$ cat config.mk
export PLATFORM = ihp-sg13g2
export DESIGN_NAME = fb_sram_reader
export DESIGN_NICKNAME = d
export VERILOG_FILES = /design/src/rtl/fb_pkg.sv /design/src/rtl/fb_sync_fifo.sv /design/src/rtl/fb_sram_reader.sv
export SDC_FILE = /design/constraint.sdc
export NUM_CORES = 1
export LEC_CHECK = 0
export BUFFER_PORTS_ARGS = -buffer_cell sg13g2_buf_2
export CAP_MARGIN = 20
export CORE_ASPECT_RATIO = 2
export CORE_MARGIN = 17
export CORE_UTILIZATION = 56
export CTS_CLUSTER_SIZE = 4
export DETAILED_ROUTE_END_ITERATION = 12
export GPL_ROUTABILITY_DRIVEN = 1
export PLACE_DENSITY_LB_ADDON = 0.25
export SLEW_MARGIN = 40
export SYNTH_ARGS = -nofsm -noshare
export SYNTH_HDL_FRONTEND = slang
export SYNTH_SLANG_ARGS = --single-unit
$ cat constraint.sdc
create_clock -name sys_clk -period 3 [get_ports sys_clk]
set_clock_uncertainty 0.1 [all_clocks]
set_input_delay 0.3 -clock sys_clk [delete_from_list [all_inputs] [get_ports sys_clk]]
set_output_delay 0.3 -clock sys_clk [all_outputs]
set_load 0.03 [all_outputs]
$ cat src/rtl/fb_pkg.sv
// Shared types and defaults for the SRAM framebuffer (reader and writer sides).
package fb_pkg;

  localparam int unsigned FB_H_RES = 640;
  localparam int unsigned FB_V_RES = 480;
  localparam int unsigned FB_WORDS = FB_H_RES * FB_V_RES;

  // One framebuffer pixel as stored in SRAM bits [11:0].
  typedef struct packed {
    logic [3:0] r;
    logic [3:0] g;
    logic [3:0] b;
  } pixel_t;

  // Scan-out reader states.
  typedef enum logic [1:0] {
    ST_IDLE  = 2'd0,
    ST_FETCH = 2'd1,
    ST_FLUSH = 2'd2
  } reader_state_t;

  // The upper nibble of an SRAM word carries no pixel information.
  function automatic pixel_t word_to_pixel(input logic [15:0] word);
    return pixel_t'(word[11:0]);
  endfunction

endpackage

$ cat src/rtl/fb_sync_fifo.sv
// Single-clock first-word-fall-through FIFO with synchronous clear and an
// occupancy count. The head entry is readable in the cycle after it is
// pushed; push and pop may happen in the same cycle. An empty FIFO drives 0.
module fb_sync_fifo #(
  parameter int unsigned DEPTH = 8,
  parameter int unsigned WIDTH = 12
) (
  input  logic                       i_clk,
  input  logic                       i_rst,
  input  logic                       i_clr,
  input  logic                       i_push,
  input  logic [WIDTH-1:0]           i_din,
  input  logic                       i_pop,
  output logic [WIDTH-1:0]           o_dout,
  output logic                       o_empty,
  output logic                       o_full,
  output logic [$clog2(DEPTH+1)-1:0] o_count
);

  localparam int unsigned PW = $clog2(DEPTH);
  localparam int unsigned CW = $clog2(DEPTH+1);

  logic [WIDTH-1:0] r_mem [DEPTH];
  logic [PW-1:0]    r_wr_ptr;
  logic [PW-1:0]    r_rd_ptr;
  logic [CW-1:0]    r_count;

  logic w_do_push;
  logic w_do_pop;

  assign o_empty   = (r_count == '0);
  assign o_full    = (r_count == CW'(DEPTH));
  assign o_count   = r_count;
  assign o_dout    = o_empty ? '0 : r_mem[r_rd_ptr];
  assign w_do_pop  = i_pop && !o_empty;
  assign w_do_push = i_push && (!o_full || w_do_pop);

  // Storage write; contents need no reset because the count gates visibility.
  always_ff @(posedge i_clk) begin
    if (w_do_push) begin
      r_mem[r_wr_ptr] <= i_din;
    end
  end

  // Pointer and count bookkeeping; clear wins over a simultaneous push/pop.
  always_ff @(posedge i_clk) begin
    if (i_rst || i_clr) begin
      r_wr_ptr <= '0;
      r_rd_ptr <= '0;
      r_count  <= '0;
    end else begin
      if (w_do_push) r_wr_ptr <= r_wr_ptr + PW'(1);
      if (w_do_pop)  r_rd_ptr <= r_rd_ptr + PW'(1);
      case ({w_do_push, w_do_pop})
        2'b10:   r_count <= r_count + CW'(1);
        2'b01:   r_count <= r_count - CW'(1);
        default: r_count <= r_count;
      endcase
    end
  end

endmodule

$ cat src/rtl/fb_sram_reader.sv
// Scan-out read engine: on each frame start, fetches H_RES*V_RES words in
// raster order from the SRAM controller read port and presents them as an
// RGB444 pixel stream.
//
// Handshakes: a transfer happens on a rising clock edge where valid/req and
// ready/gnt are both high. Once rd_req (or pix_valid) is raised, it and its
// payload stay unchanged until that transfer occurs; the only exception is a
// frame restart, which withdraws pix_valid and stops further requests.
module fb_sram_reader
  import fb_pkg::*;
#(
  parameter int unsigned    H_RES     = FB_H_RES,
  parameter int unsigned    V_RES     = FB_V_RES,
  parameter int unsigned    AW        = 20,
  parameter logic [AW-1:0]  BASE_ADDR = '0,
  parameter int unsigned    DEPTH     = 8
) (
  input  logic          sys_clk,
  input  logic          sys_rst,
  input  logic          frame_start,
  output logic          rd_req,
  output logic [AW-1:0] rd_addr,
  input  logic          rd_gnt,
  input  logic          rd_rvalid,
  input  logic [15:0]   rd_rdata,
  output logic          pix_valid,
  input  logic          pix_ready,
  output logic [11:0]   pix_data,
  output logic          frame_done,
  output reader_state_t dbg_state
);

  localparam int unsigned WORDS = H_RES * V_RES;
  localparam int unsigned CW    = $clog2(WORDS + 1);
  localparam int unsigned OW    = $clog2(DEPTH + 1);

  reader_state_t r_state;
  reader_state_t w_next_state;

  logic [AW-1:0] r_addr;
  logic [CW-1:0] r_issued;
  logic [CW-1:0] r_pix_cnt;
  logic [OW-1:0] r_outstanding;
  logic          r_frame_done;

  logic          w_rd_hs;
  logic          w_rsp;
  logic          w_push;
  logic          w_pix_hs;
  logic          w_last_pix;
  logic          w_issue_left;
  logic          w_credit_ok;
  logic [OW:0]   w_inflight;
  logic          w_fifo_clr;
  logic          w_frame_init;
  logic          w_frame_end;
  logic          w_fifo_empty;
  logic [OW-1:0] w_fifo_count;
  logic          w_unused_fifo_full;
  logic [3:0]    w_unused_rdata_hi;
  pixel_t        w_rsp_pix;
  logic [11:0]   w_fifo_dout;

  assign w_unused_rdata_hi = rd_rdata[15:12];
  assign w_rsp_pix         = word_to_pixel(rd_rdata);

  assign w_rd_hs      = rd_req && rd_gnt;
  // A response with nothing outstanding is a controller bug; it is ignored.
  assign w_rsp        = rd_rvalid && (r_outstanding != '0);
  assign w_push       = w_rsp && (r_state == ST_FETCH);
  assign w_pix_hs     = pix_valid && pix_ready;
  assign w_last_pix   = w_pix_hs && (r_pix_cnt == CW'(WORDS - 1));
  assign w_issue_left = (r_issued < CW'(WORDS));
  // Every outstanding request owns a FIFO slot, so the FIFO can never overflow.
  assign w_inflight   = {1'b0, r_outstanding} + {1'b0, w_fifo_count};
  assign w_credit_ok  = (w_inflight < (OW+1)'(DEPTH));

  assign rd_addr    = r_addr;
  assign frame_done = r_frame_done;
  assign pix_data   = w_fifo_dout;
  assign dbg_state  = r_state;

  fb_sync_fifo #(
    .DEPTH (DEPTH),
    .WIDTH ($bits(pixel_t))
  ) u_pix_fifo (
    .i_clk   (sys_clk),
    .i_rst   (sys_rst),
    .i_clr   (w_fifo_clr),
    .i_push  (w_push),
    .i_din   (w_rsp_pix),
    .i_pop   (w_pix_hs),
    .o_dout  (w_fifo_dout),
    .o_empty (w_fifo_empty),
    .o_full  (w_unused_fifo_full),
    .o_count (w_fifo_count)
  );

  // State register.
  always_ff @(posedge sys_clk) begin
    if (sys_rst) r_state <= ST_IDLE;
    else         r_state <= w_next_state;
  end

  // Next-state and per-state strobes. A restart during FETCH still lets the
  // request on the bus that cycle complete; it is then drained in FLUSH.
  always_comb begin
    w_next_state = r_state;
    rd_req       = 1'b0;
    pix_valid    = 1'b0;
    w_fifo_clr   = 1'b0;
    w_frame_init = 1'b0;
    w_frame_end  = 1'b0;
    case (r_state)
      ST_IDLE: begin
        if (frame_start) begin
          w_next_state = ST_FETCH;
          w_frame_init = 1'b1;
        end
      end
      ST_FETCH: begin
        rd_req    = w_issue_left && w_credit_ok;
        pix_valid = !w_fifo_empty;
        if (frame_start) begin
          w_next_state = ST_FLUSH;
          w_fifo_clr   = 1'b1;
        end else if (w_last_pix) begin
          w_next_state = ST_IDLE;
          w_frame_end  = 1'b1;
        end
      end
      ST_FLUSH: begin
        w_fifo_clr = 1'b1;
        if (r_outstanding == '0) begin
          w_next_state = ST_FETCH;
          w_frame_init = 1'b1;
        end
      end
      default: w_next_state = ST_IDLE;
    endcase
  end

  // Address, issue/pixel/outstanding counters and the frame_done pulse.
  always_ff @(posedge sys_clk) begin
    if (sys_rst) begin
      r_addr        <= BASE_ADDR;
      r_issued      <= '0;
      r_pix_cnt     <= '0;
      r_outstanding <= '0;
      r_frame_done  <= 1'b0;
    end else begin
      r_outstanding <= r_outstanding + OW'(w_rd_hs) - OW'(w_rsp);
      r_frame_done  <= w_frame_end;
      if (w_frame_init) begin
        r_addr    <= BASE_ADDR;
        r_issued  <= '0;
        r_pix_cnt <= '0;
      end else begin
        if (w_rd_hs) begin
          r_addr   <= r_addr + AW'(1);
          r_issued <= r_issued + CW'(1);
        end
        if (w_pix_hs) begin
          r_pix_cnt <= w_last_pix ? '0 : r_pix_cnt + CW'(1);
        end
      end
    end
  end

  // Responses must never outnumber requests.
  a_no_spurious_rvalid : assert property (@(posedge sys_clk) disable iff (sys_rst)
    !(rd_rvalid && (r_outstanding == '0)));

endmodule

==> out/summary.txt, run 1 <==
Synth Warn #: 1
DRC: 0
Max-fanout violation count: 1
Clock Latency Late Sink: 0.37 ns
Tap Count: 0
Failing checks: fanout limit
DRC marker count from the first detailed-route iteration: 275
DIE HEIGHT: 268 um
Reg-to-Reg End: u_pix_fifo.r_mem[3][0]$_DFFE_PP_
Routability cong.: 0.501
Setup_tns: 0 ns
Worst VDD drop: 6000 uV
Worst setup margin: 0.832 ns
Initial Util: 57.0%
Largest net degree at the start of global routing: 17
Final Max Slew Viols: 0
Status: finished, violations left
Startpoint types: flip-flop
Hold path startpoint: sys_rst
Post-synthesis mux area share: 17.7%
Combinational family with the most area after synthesis: multiplexers
First-pass GRT wire length: 40100 um
Worst Path Max Fanout: 8
Maximum clock rate: 0.461 GHz
Post-Synthesis Cell Area: 15300 sq um
Post-synthesis sequential area ratio: 55.6%
Most frequent cells in the layout: dfrbpq_1, tiehi, mux2_1
CTS sink cnt: 174
CTS Buffer Depth: 3
Mean post-synth cell area: 21.6 sq um
Port bufs: 54
Rows: 61
TritonRoute pass-1 iters: 4
Placed Area: 16800 sq um
Post-CTS sizing: 0
Cts bufs inserted: 49
# diodes: 0
Core area: 26900 sq um
Synth Flop Type: dfrbpq_1
Seq cells post-synth: 174
Reg clk slew, reported paths: 0.03 ns
Fraction of layout cells with a size suffix above 1: 11.8%
Final nets: 985
Routed len/inst: 25.8 um
Post-route ant nets: 0
Worst slew pin tran: 0.617 ns
Routed WL: 25100 um
DP HPWL: 19000 um
Final min period: 2.17 ns
Chip Width: 151 um
Initial antenna violation count: 0
Final hold violations: 0
Slew HR: 75.4%
Total power per unit cell area: 337 nW/um^2
CTS tree: built
Total number of vias: 5654
Library cells used by synthesis: 36
Layout Area Growth over Synthesis: 19.6%
Setup repair bufs after CTS: 0
Clk Tree Root Cell: buf_8
Hold/Removal Path Class: primary input to flip-flop
CP Data Arrival Time: 1.77 ns
FF-to-FF Start: r_outstanding[1]$_SDFF_PP0_
CP Data Required Time: 2.60 ns
CP Capture Type: primary output
XOR/XNOR Fraction of Synth Area: 5.78%
H-Tree Depth: 5
Compound-Gate Fraction of Synth Area: 2.40%
Final instance area: 18300 sq um
R2R Setup Slk: 0.90 ns
CP Class: flip-flop to primary output
Tcrit/Tclk final: 72.3%
Worst Hold End: r_outstanding[0]$_SDFF_PP0_
Vias in the first global route: 5929
Dpl ws: 0.884 ns
Post-synthesis instance total: 709
Total GRT Usage: 8.59%
Grt ovf: 0
Leakage: 654 nW
Hold_buf cts: 0
RSZ-0062 raised after global routing: no
Hold path depth: 2
Final setup viols: 0
I/O Pins: 59
Die area: 40500 sq um
Vias per inst: 5.80
Simple logic cell fraction of the synthesized area: 14.3%
Max Cap Violations: 0
Reg2Reg Depth: 7
-- cells by family (layout without fill, tap and decap cells) --
kind of cell,after synthesis,after routing
buffers and inverters,70,163
flip-flops,174,174
other,1,174
AO/OA/AOI/OAI,38,38
multiplexers,123,123
AND/OR/NAND/NOR,242,242
XOR/XNOR,61,61
-- worst max path at each step --
stage,from,endpoint,slack (ns),cells after the start
finish,flip-flop,pix_data[10],0.83,5
global route,dbg_state[0]$_SDFFE_PP0P_,rd_req,0.70,6
CTS,flip-flop,pix_data[10],0.80,5
detailed placement,r_outstanding[1]$_SDFF_PP0_,u_pix_fifo.r_mem[3][4]$_DFFE_PP_,0.88,7
global placement,pix_ready,u_pix_fifo.r_mem[3][0]$_DFFE_PP_,0.93,8
floorplan,flip-flop,pix_data[10],1.35,5
-- final cells by class --
cell class | count | area, sq um
Clock buffer | 49 | 1500
Multi-Input combinational cell | 464 | 6160
Clock inverter | 14 | 76.2
Inverter | 9 | 49.0
Tie cell | 174 | 1260
Timing Repair Buffer | 91 | 767
Sequential cell | 174 | 8520
Fill cell | 1192 | 8550
-- through the flow --
stage | power, mW | hold slack [ns] | utilization (%) | std cells
after floorplan | 3.78 | 0.192 | - | 882
after global placement | 3.82 | 0.204 | 62.3 | 912
final | 6.18 | 0.0299 | 68.2 | 975
after global routing | 6.36 | 0.0116 | 68.2 | 975
after CTS | 6.21 | 0.0110 | 68.2 | 975
after detailed placement | 3.85 | 0.209 | 62.3 | 912
-- power by group --
group	internal, mW	total, mW	switching [mW]
sequential	3.32	3.39	0.0673
combinational	0.221	0.445	0.224
clock	1.59	2.35	0.758
-- routing by layer --
layer / wire length, um / vias up / global-route usage, %
Metal1: - / 2970 / -
Metal2: 16000 / 2575 / 24.9
Metal3: 8580 / 109 / 10.6
Metal4: 525 / 0 / 0.0539
Metal5: 0 / - / 0
-- worst max-delay path, stage by stage, from the launching register on --
cell and delay, ns:
dfrbpq_1 0.41, buf_1 0.40, mux4_1 0.33, nand2_1 0.05
a21oi_1 0.08, buf_2 0.13
-- state kept, by name, indices dropped and copies added, names as in the netlist, named ones only --
register	flops
frame_done	1
r_issued	19
r_pix_cnt	19
rd_addr	20
u_pix_fifo.r_mem	96
dbg_state	2
u_pix_fifo.o_count	4
u_pix_fifo.r_rd_ptr	3
r_outstanding	4
u_pix_fifo.r_wr_ptr	3
-- synthesized netlist by cell type (3+ instances only) --
cell | n | share of area, %
buf_2 | 8 | 0.47
a21oi_1 | 23 | 1.4
nand2_1 | 33 | 1.6
nand4_1 | 22 | 1.6
mux2_1 | 99 | 12
and3_1 | 11 | 0.91
mux4_1 | 24 | 6.0
nand3b_1 | 4 | 0.33
dfrbpq_1 | 174 | 56
xnor2_1 | 12 | 1.1
a22oi_1 | 3 | 0.21
and4_1 | 5 | 0.47
buf_4 | 11 | 1.0
nor3_1 | 9 | 0.53
or3_1 | 3 | 0.25
inv_1 | 9 | 0.32
o21ai_1 | 8 | 0.47
nand2b_1 | 14 | 0.83
buf_1 | 40 | 1.9
nor2b_1 | 9 | 0.53
xor2_1 | 49 | 4.6
and2_1 | 14 | 0.83
nand3_1 | 30 | 1.8
nor2_1 | 77 | 3.6
Note: power is estimated with default switching activity, not from simulation.
==> inputs of run 2 (changes only) <==
ABC_AREA = 1   (was not set)
clock period = 2.2 ns   (was 3 ns; I/O delays follow)
==> run 2 against run 1 <==
  * The run still ends with fanout limit unresolved
  * Via count increased by 25%
  * Routed wire length increased by 5.2%
  * Register-to-register slack got worse by 0.65 ns
  * Critical path type unchanged
  * Highest routed layer unchanged
==> out/summary.txt, run 2 <==
CP Data Required Time: 1.88 ns
Worst setup path end: pix_data[11]
CTS sink cnt: 174
Count leader, synth: dfrbpq_1
Routed WL: 26400 um
Chip Width: 150 um
RSZ-0062 raised after global routing: no
CP Capture Type: primary output
Largest net degree at the start of global routing: 17
Leakage: 585 nW
Sw power: 1.52 mW
H-Tree Depth: 5
Post-route ant nets: 0
Post-synthesis sequential area ratio: 56.1%
FF-to-FF Start: dbg_state[0]$_SDFFE_PP0P_
Status: finished, violations left
Most frequent cells after synthesis: dfrbpq_1, o21ai_1, nand2_1, nor2_1, inv_1
Hold_ws: 0.0510 ns
Internal power: 6.99 mW
Synth Warn #: 1
Vias in the first global route: 6761
Total power per unit cell area: 455 nW/um^2
Core area: 26800 sq um
Clock Power Share: 37.7%
Most frequent cells in the layout: dfrbpq_1, tiehi, o21ai_1
CP Data Arrival Time: 1.69 ns
# diodes: 0
Startpoint types: flip-flop
Final instance area: 18700 sq um
First-pass GRT wire length: 42600 um
Reg-to-Reg End: r_issued[18]$_SDFFE_PP0P_
Fin cells: 1294
Placed Area: 17100 sq um
Biggest register: u_pix_fifo.r_mem
Setup_tns: 0 ns
Layout Area Growth over Synthesis: 23.2%
Clock Latency Late Sink: 0.37 ns
Reg2Reg Depth: 13
Slew HR: 85.1%
Rows: 61
Mean post-synth cell area: 15.5 sq um
Final hold violations: 0
Final Max Slew Viols: 0
Switching Fraction: 17.9%
Comb pwr share: 7.6%
Fraction of layout cells with a size suffix above 1: 9.89%
Final nets: 1304
Port bufs: 54
DP Cell Count: 1228
Seq cells post-synth: 174
Final Util: 69.8%
Clk Tree Root Cell: buf_8
Worst setup margin: 0.188 ns
Grt ovf: 0
Area leader, netlist: dfrbpq_1
Tcrit/Tclk final: 91.4%
Die area: 40200 sq um
Ranking of synthesized cells by area: dfrbpq_1, o21ai_1, nand2_1, nor2_1, a21oi_1
Routability cong.: 0.505
Power consumption: 8.52 mW
Register share of total power: 54.7%
Tap Count: 0
Max-fanout violation count: 1
DRC: 0
Max Cap Violations: 0
Worst slew pin tran: 0.373 ns
Maximum clock rate: 0.497 GHz
R2R Setup Slk: 0.25 ns
Post-synthesis instance total: 978
Cts bufs inserted: 49
DRC marker count from the first detailed-route iteration: 377
I/O Pins: 59
Final min period: 2.01 ns
Routed len/inst: 20.4 um
Final setup viols: 0
Post-Synthesis Cell Area: 15200 sq um
Dpl ws: 0.202 ns
Initial antenna violation count: 0
CTS tree: built
DP HPWL: 19700 um
Yosys top cell area share: 56.1%
Failing checks: fanout limit
TritonRoute pass-1 iters: 4
Total number of vias: 7094
Worst Path Max Fanout: 8
Reg clk slew, reported paths: 0.03 ns
CP Class: flip-flop to primary output
Max FFs per register: 96
Total GRT Usage: 9.03%
Library cells used by synthesis: 29
DIE HEIGHT: 267 um
Initial Util: 56.7%
FILL cells: 1348
Worst VDD drop: 10100 uV
Synth Flop Type: dfrbpq_1
CTS Buffer Depth: 3
Vias per inst: 5.48
Hold/Removal Path Class: primary input to flip-flop
[run 2: repair_timing]
action / 4_1_cts / 5_1_grt
gates resized for setup: 0 / 4
setup buffers: 0 / 2
hold endpoints to repair: 1 / 0
endpoints found under the setup margin: 0 / 6
hold buffers: 1 / 0
[run 2: how the worst min path moves through the flow]
stage,startpoint,slack [ns],to,depth (start not counted)
5_1_grt,sys_rst,0.05,r_outstanding[3]$_SDFF_PP0_,3
2_1_floorplan,u_pix_fifo.r_rd_ptr[2]$_SDFFE_PP0P_,0.16,flip-flop,1
4_1_cts,rd_gnt,0.03,r_issued[8]$_SDFFE_PP0P_,5
3_5_place_dp,u_pix_fifo.r_mem[3][3]$_DFFE_PP_,0.18,u_pix_fifo.r_mem[3][3]$_DFFE_PP_,2
6_report,sys_rst,0.05,r_outstanding[3]$_SDFF_PP0_,3
3_3_place_gp,u_pix_fifo.r_rd_ptr[2]$_SDFFE_PP0P_,0.17,flip-flop,1
[run 2: area by class of cell]
cell class / count / area [sq um] / share of cell area (%)
Sequential cell: 174 / 8520 / 45.6
Timing Repair Buffer: 128 / 1050 / 5.61
Clock inverter: 14 / 76.2 / 0.407
Tie cell: 174 / 1260 / 6.75
Multi-Input combinational cell: 646 / 5680 / 30.4
Inverter: 109 / 608 / 3.25
Clock buffer: 49 / 1500 / 8.04
[run 2: cell families after synthesis]
kind of cell	synth area share [%]
AND/OR/NAND/NOR	21.5
multiplexers	1.43
buffers and inverters	6.50
AO/OA/AOI/OAI	13.5
flip-flops	56.1
XOR/XNOR	0.956
other	0.0478
[run 2: metal layers]
| metal | GRT usage [%] | up-vias | routed length, um |
|---|---|---|---|
| Metal1 | - | 3797 | - |
| Metal2 | 25.9 | 3138 | 16300 |
| Metal3 | 11.5 | 159 | 9220 |
| Metal4 | 0.0216 | 0 | 955 |
| Metal5 | 0 | - | 0 |
[run 2: power by group through the flow]
stage          clock network, mW  logic (mW)  registers (mW)
2_1_floorplan                  0       0.470            4.67
3_3_place_gp                   0       0.618            4.69
3_5_place_dp                   0       0.636            4.70
4_1_cts                     3.24       0.647            4.66
5_1_grt                     3.37       0.733            4.68
6_report                    3.21       0.650            4.66
[run 2: worst max-delay path: stages, from the launching register on]
cell	delay, ns
dfrbpq_1	0.28
inv_2	0.14
buf_1	0.16
buf_1	0.16
a21oi_1	0.11
o21ai_1	0.07
o21ai_1	0.06
o21ai_1	0.09
a21oi_1	0.10
buf_2	0.15
==> inputs of run 3 (changes only) <==
CORE_ASPECT_RATIO = not set   (was 2)
==> run 3 against run 2 <==
  * The run still ends with fanout limit unresolved
  * Total power is 0.17% lower
  * Largest cell class unchanged
  * Routed wire length is 3.2% lower
  * Largest power group unchanged
  * Hold slack better by 0.0054 ns
  * Critical path type unchanged
  * Utilization is 0.31 points higher
==> out/summary.txt, run 3 (synthesis gave the netlist of run 2 again) <==
Final Util: 70.1%
Largest net degree at the start of global routing: 17
Reg clk slew, reported paths: 0.03 ns
DIE HEIGHT: 199 um
Startpoint types: flip-flop
CTS tree: built
Initial Util: 56.9%
Max Cap Violations: 0
Hold/Removal Path Class: primary input to flip-flop
Biggest register: u_pix_fifo.r_mem
Routed WL: 25600 um
FF-to-FF Start: dbg_state[0]$_SDFFE_PP0P_
First-pass GRT wire length: 41700 um
Power consumption: 8.50 mW
CP max-delay cell: dfrbpq_1
CTS sink cnt: 174
Total GRT Usage: 8.85%
Leakage: 601 nW
Worst Path Max Fanout: 8
Chip Width: 199 um
Hold_ws: 0.0564 ns
Final min period: 2.07 ns
DRC marker count from the first detailed-route iteration: 334
Max-fanout violation count: 1
CP Data Arrival Time: 1.75 ns
Fraction of layout cells with a size suffix above 1: 9.97%
Total number of vias: 7024
Worst setup margin: 0.134 ns
DRC: 0
Dpl ws: 0.201 ns
Final nets: 1304
Cts bufs inserted: 49
Hold path startpoint: rd_gnt
Tap Count: 0
Rows: 43
CTS Buffer Depth: 3
Final setup viols: 0
TritonRoute pass-1 iters: 5
Area occupied by multi-input gates: 5680 sq um
Clock Latency Late Sink: 0.37 ns
Fin cells: 1294
H-Tree Depth: 5
Final Max Slew Viols: 0
Grt ovf: 0
Setup_tns: 0 ns
CP Data Required Time: 1.88 ns
Worst slew pin tran: 0.485 ns
Worst VDD drop: 13900 uV
Port bufs: 54
DP HPWL: 19000 um
CP Class: flip-flop to primary output
R2R Setup Slk: 0.22 ns
# diodes: 0
Most frequent cells in the layout: dfrbpq_1, tiehi, o21ai_1
Largest stage delay, worst path: 0.32 ns
Most used cell, CP: o21ai_1
Status: finished, violations left
Initial antenna violation count: 0
I/O Pins: 59
Max FFs per register: 96
Final instance area: 18700 sq um
CP Capture Type: primary output
Total power per unit cell area: 454 nW/um^2
Tcrit/Tclk final: 93.9%
Routed len/inst: 19.8 um
Placed Area: 17100 sq um
Clk Tree Root Cell: buf_8
DP Cell Count: 1227
Failing checks: fanout limit
Routability cong.: 0.485
Slew HR: 80.7%
Post-route ant nets: 0
Vias per inst: 5.43
Vias in the first global route: 6959
FF/Latch Area: 8520 sq um
Die area: 39500 sq um
Core area: 26700 sq um
Maximum clock rate: 0.484 GHz
Layout Area Growth over Synthesis: 23.2%
Final hold violations: 0
FILL cells: 1259
Worst path cell trace: inv_1 -> buf_1 -> buf_1 -> a21oi_1 -> o21ai_1 -> o21ai_1 -> o21ai_1 -> a21oi_1 -> buf_2
-- run 3: path summary, 6_finish.rpt --
check | endpoint | cells past startpoint
hold / removal | r_issued[8]$_SDFFE_PP0P_ | 5
setup reg to reg | r_issued[14]$_SDFFE_PP0P_ | 17
hold reg to reg | u_pix_fifo.r_mem[5][10]$_DFFE_PP_ | 2
setup / recovery | pix_data[11] | 9
-- run 3: timing repair --
item,in CTS,in global routing
hold buffers,1,0
hold endpoints to repair,1,0
resized for setup,0,4
setup endpoints to repair,0,6
setup buffers,0,3
-- run 3: critical path, delay by kind of cell, from the launching register on --
family          cells  cell delay (ns)
compound gates      5             0.38
buf+inv             4             0.68
flops               1             0.32
-- run 3: area by class of cell --
type	count	area share [%]
Sequential cell	174	45.5
Multi-Input combinational cell	646	30.3
Clock buffer	49	8.04
Tie cell	174	6.75
Timing Repair Buffer	128	5.68
Inverter	109	3.24
Clock inverter	14	0.407
-- run 3: layer usage --
metal | wire length, um | track usage, %
Metal3 | 10700 | 13.5
Metal4 | 819 | 0.0898
Metal2 | 14000 | 22.8
Metal5 | 1 | 0
-- run 3: report_power, final --
part / internal, mW / switching, mW
sequential: 4.58 / 0.0826
combinational: 0.238 / 0.396
clock: 2.18 / 1.03
total: 6.99 / 1.51
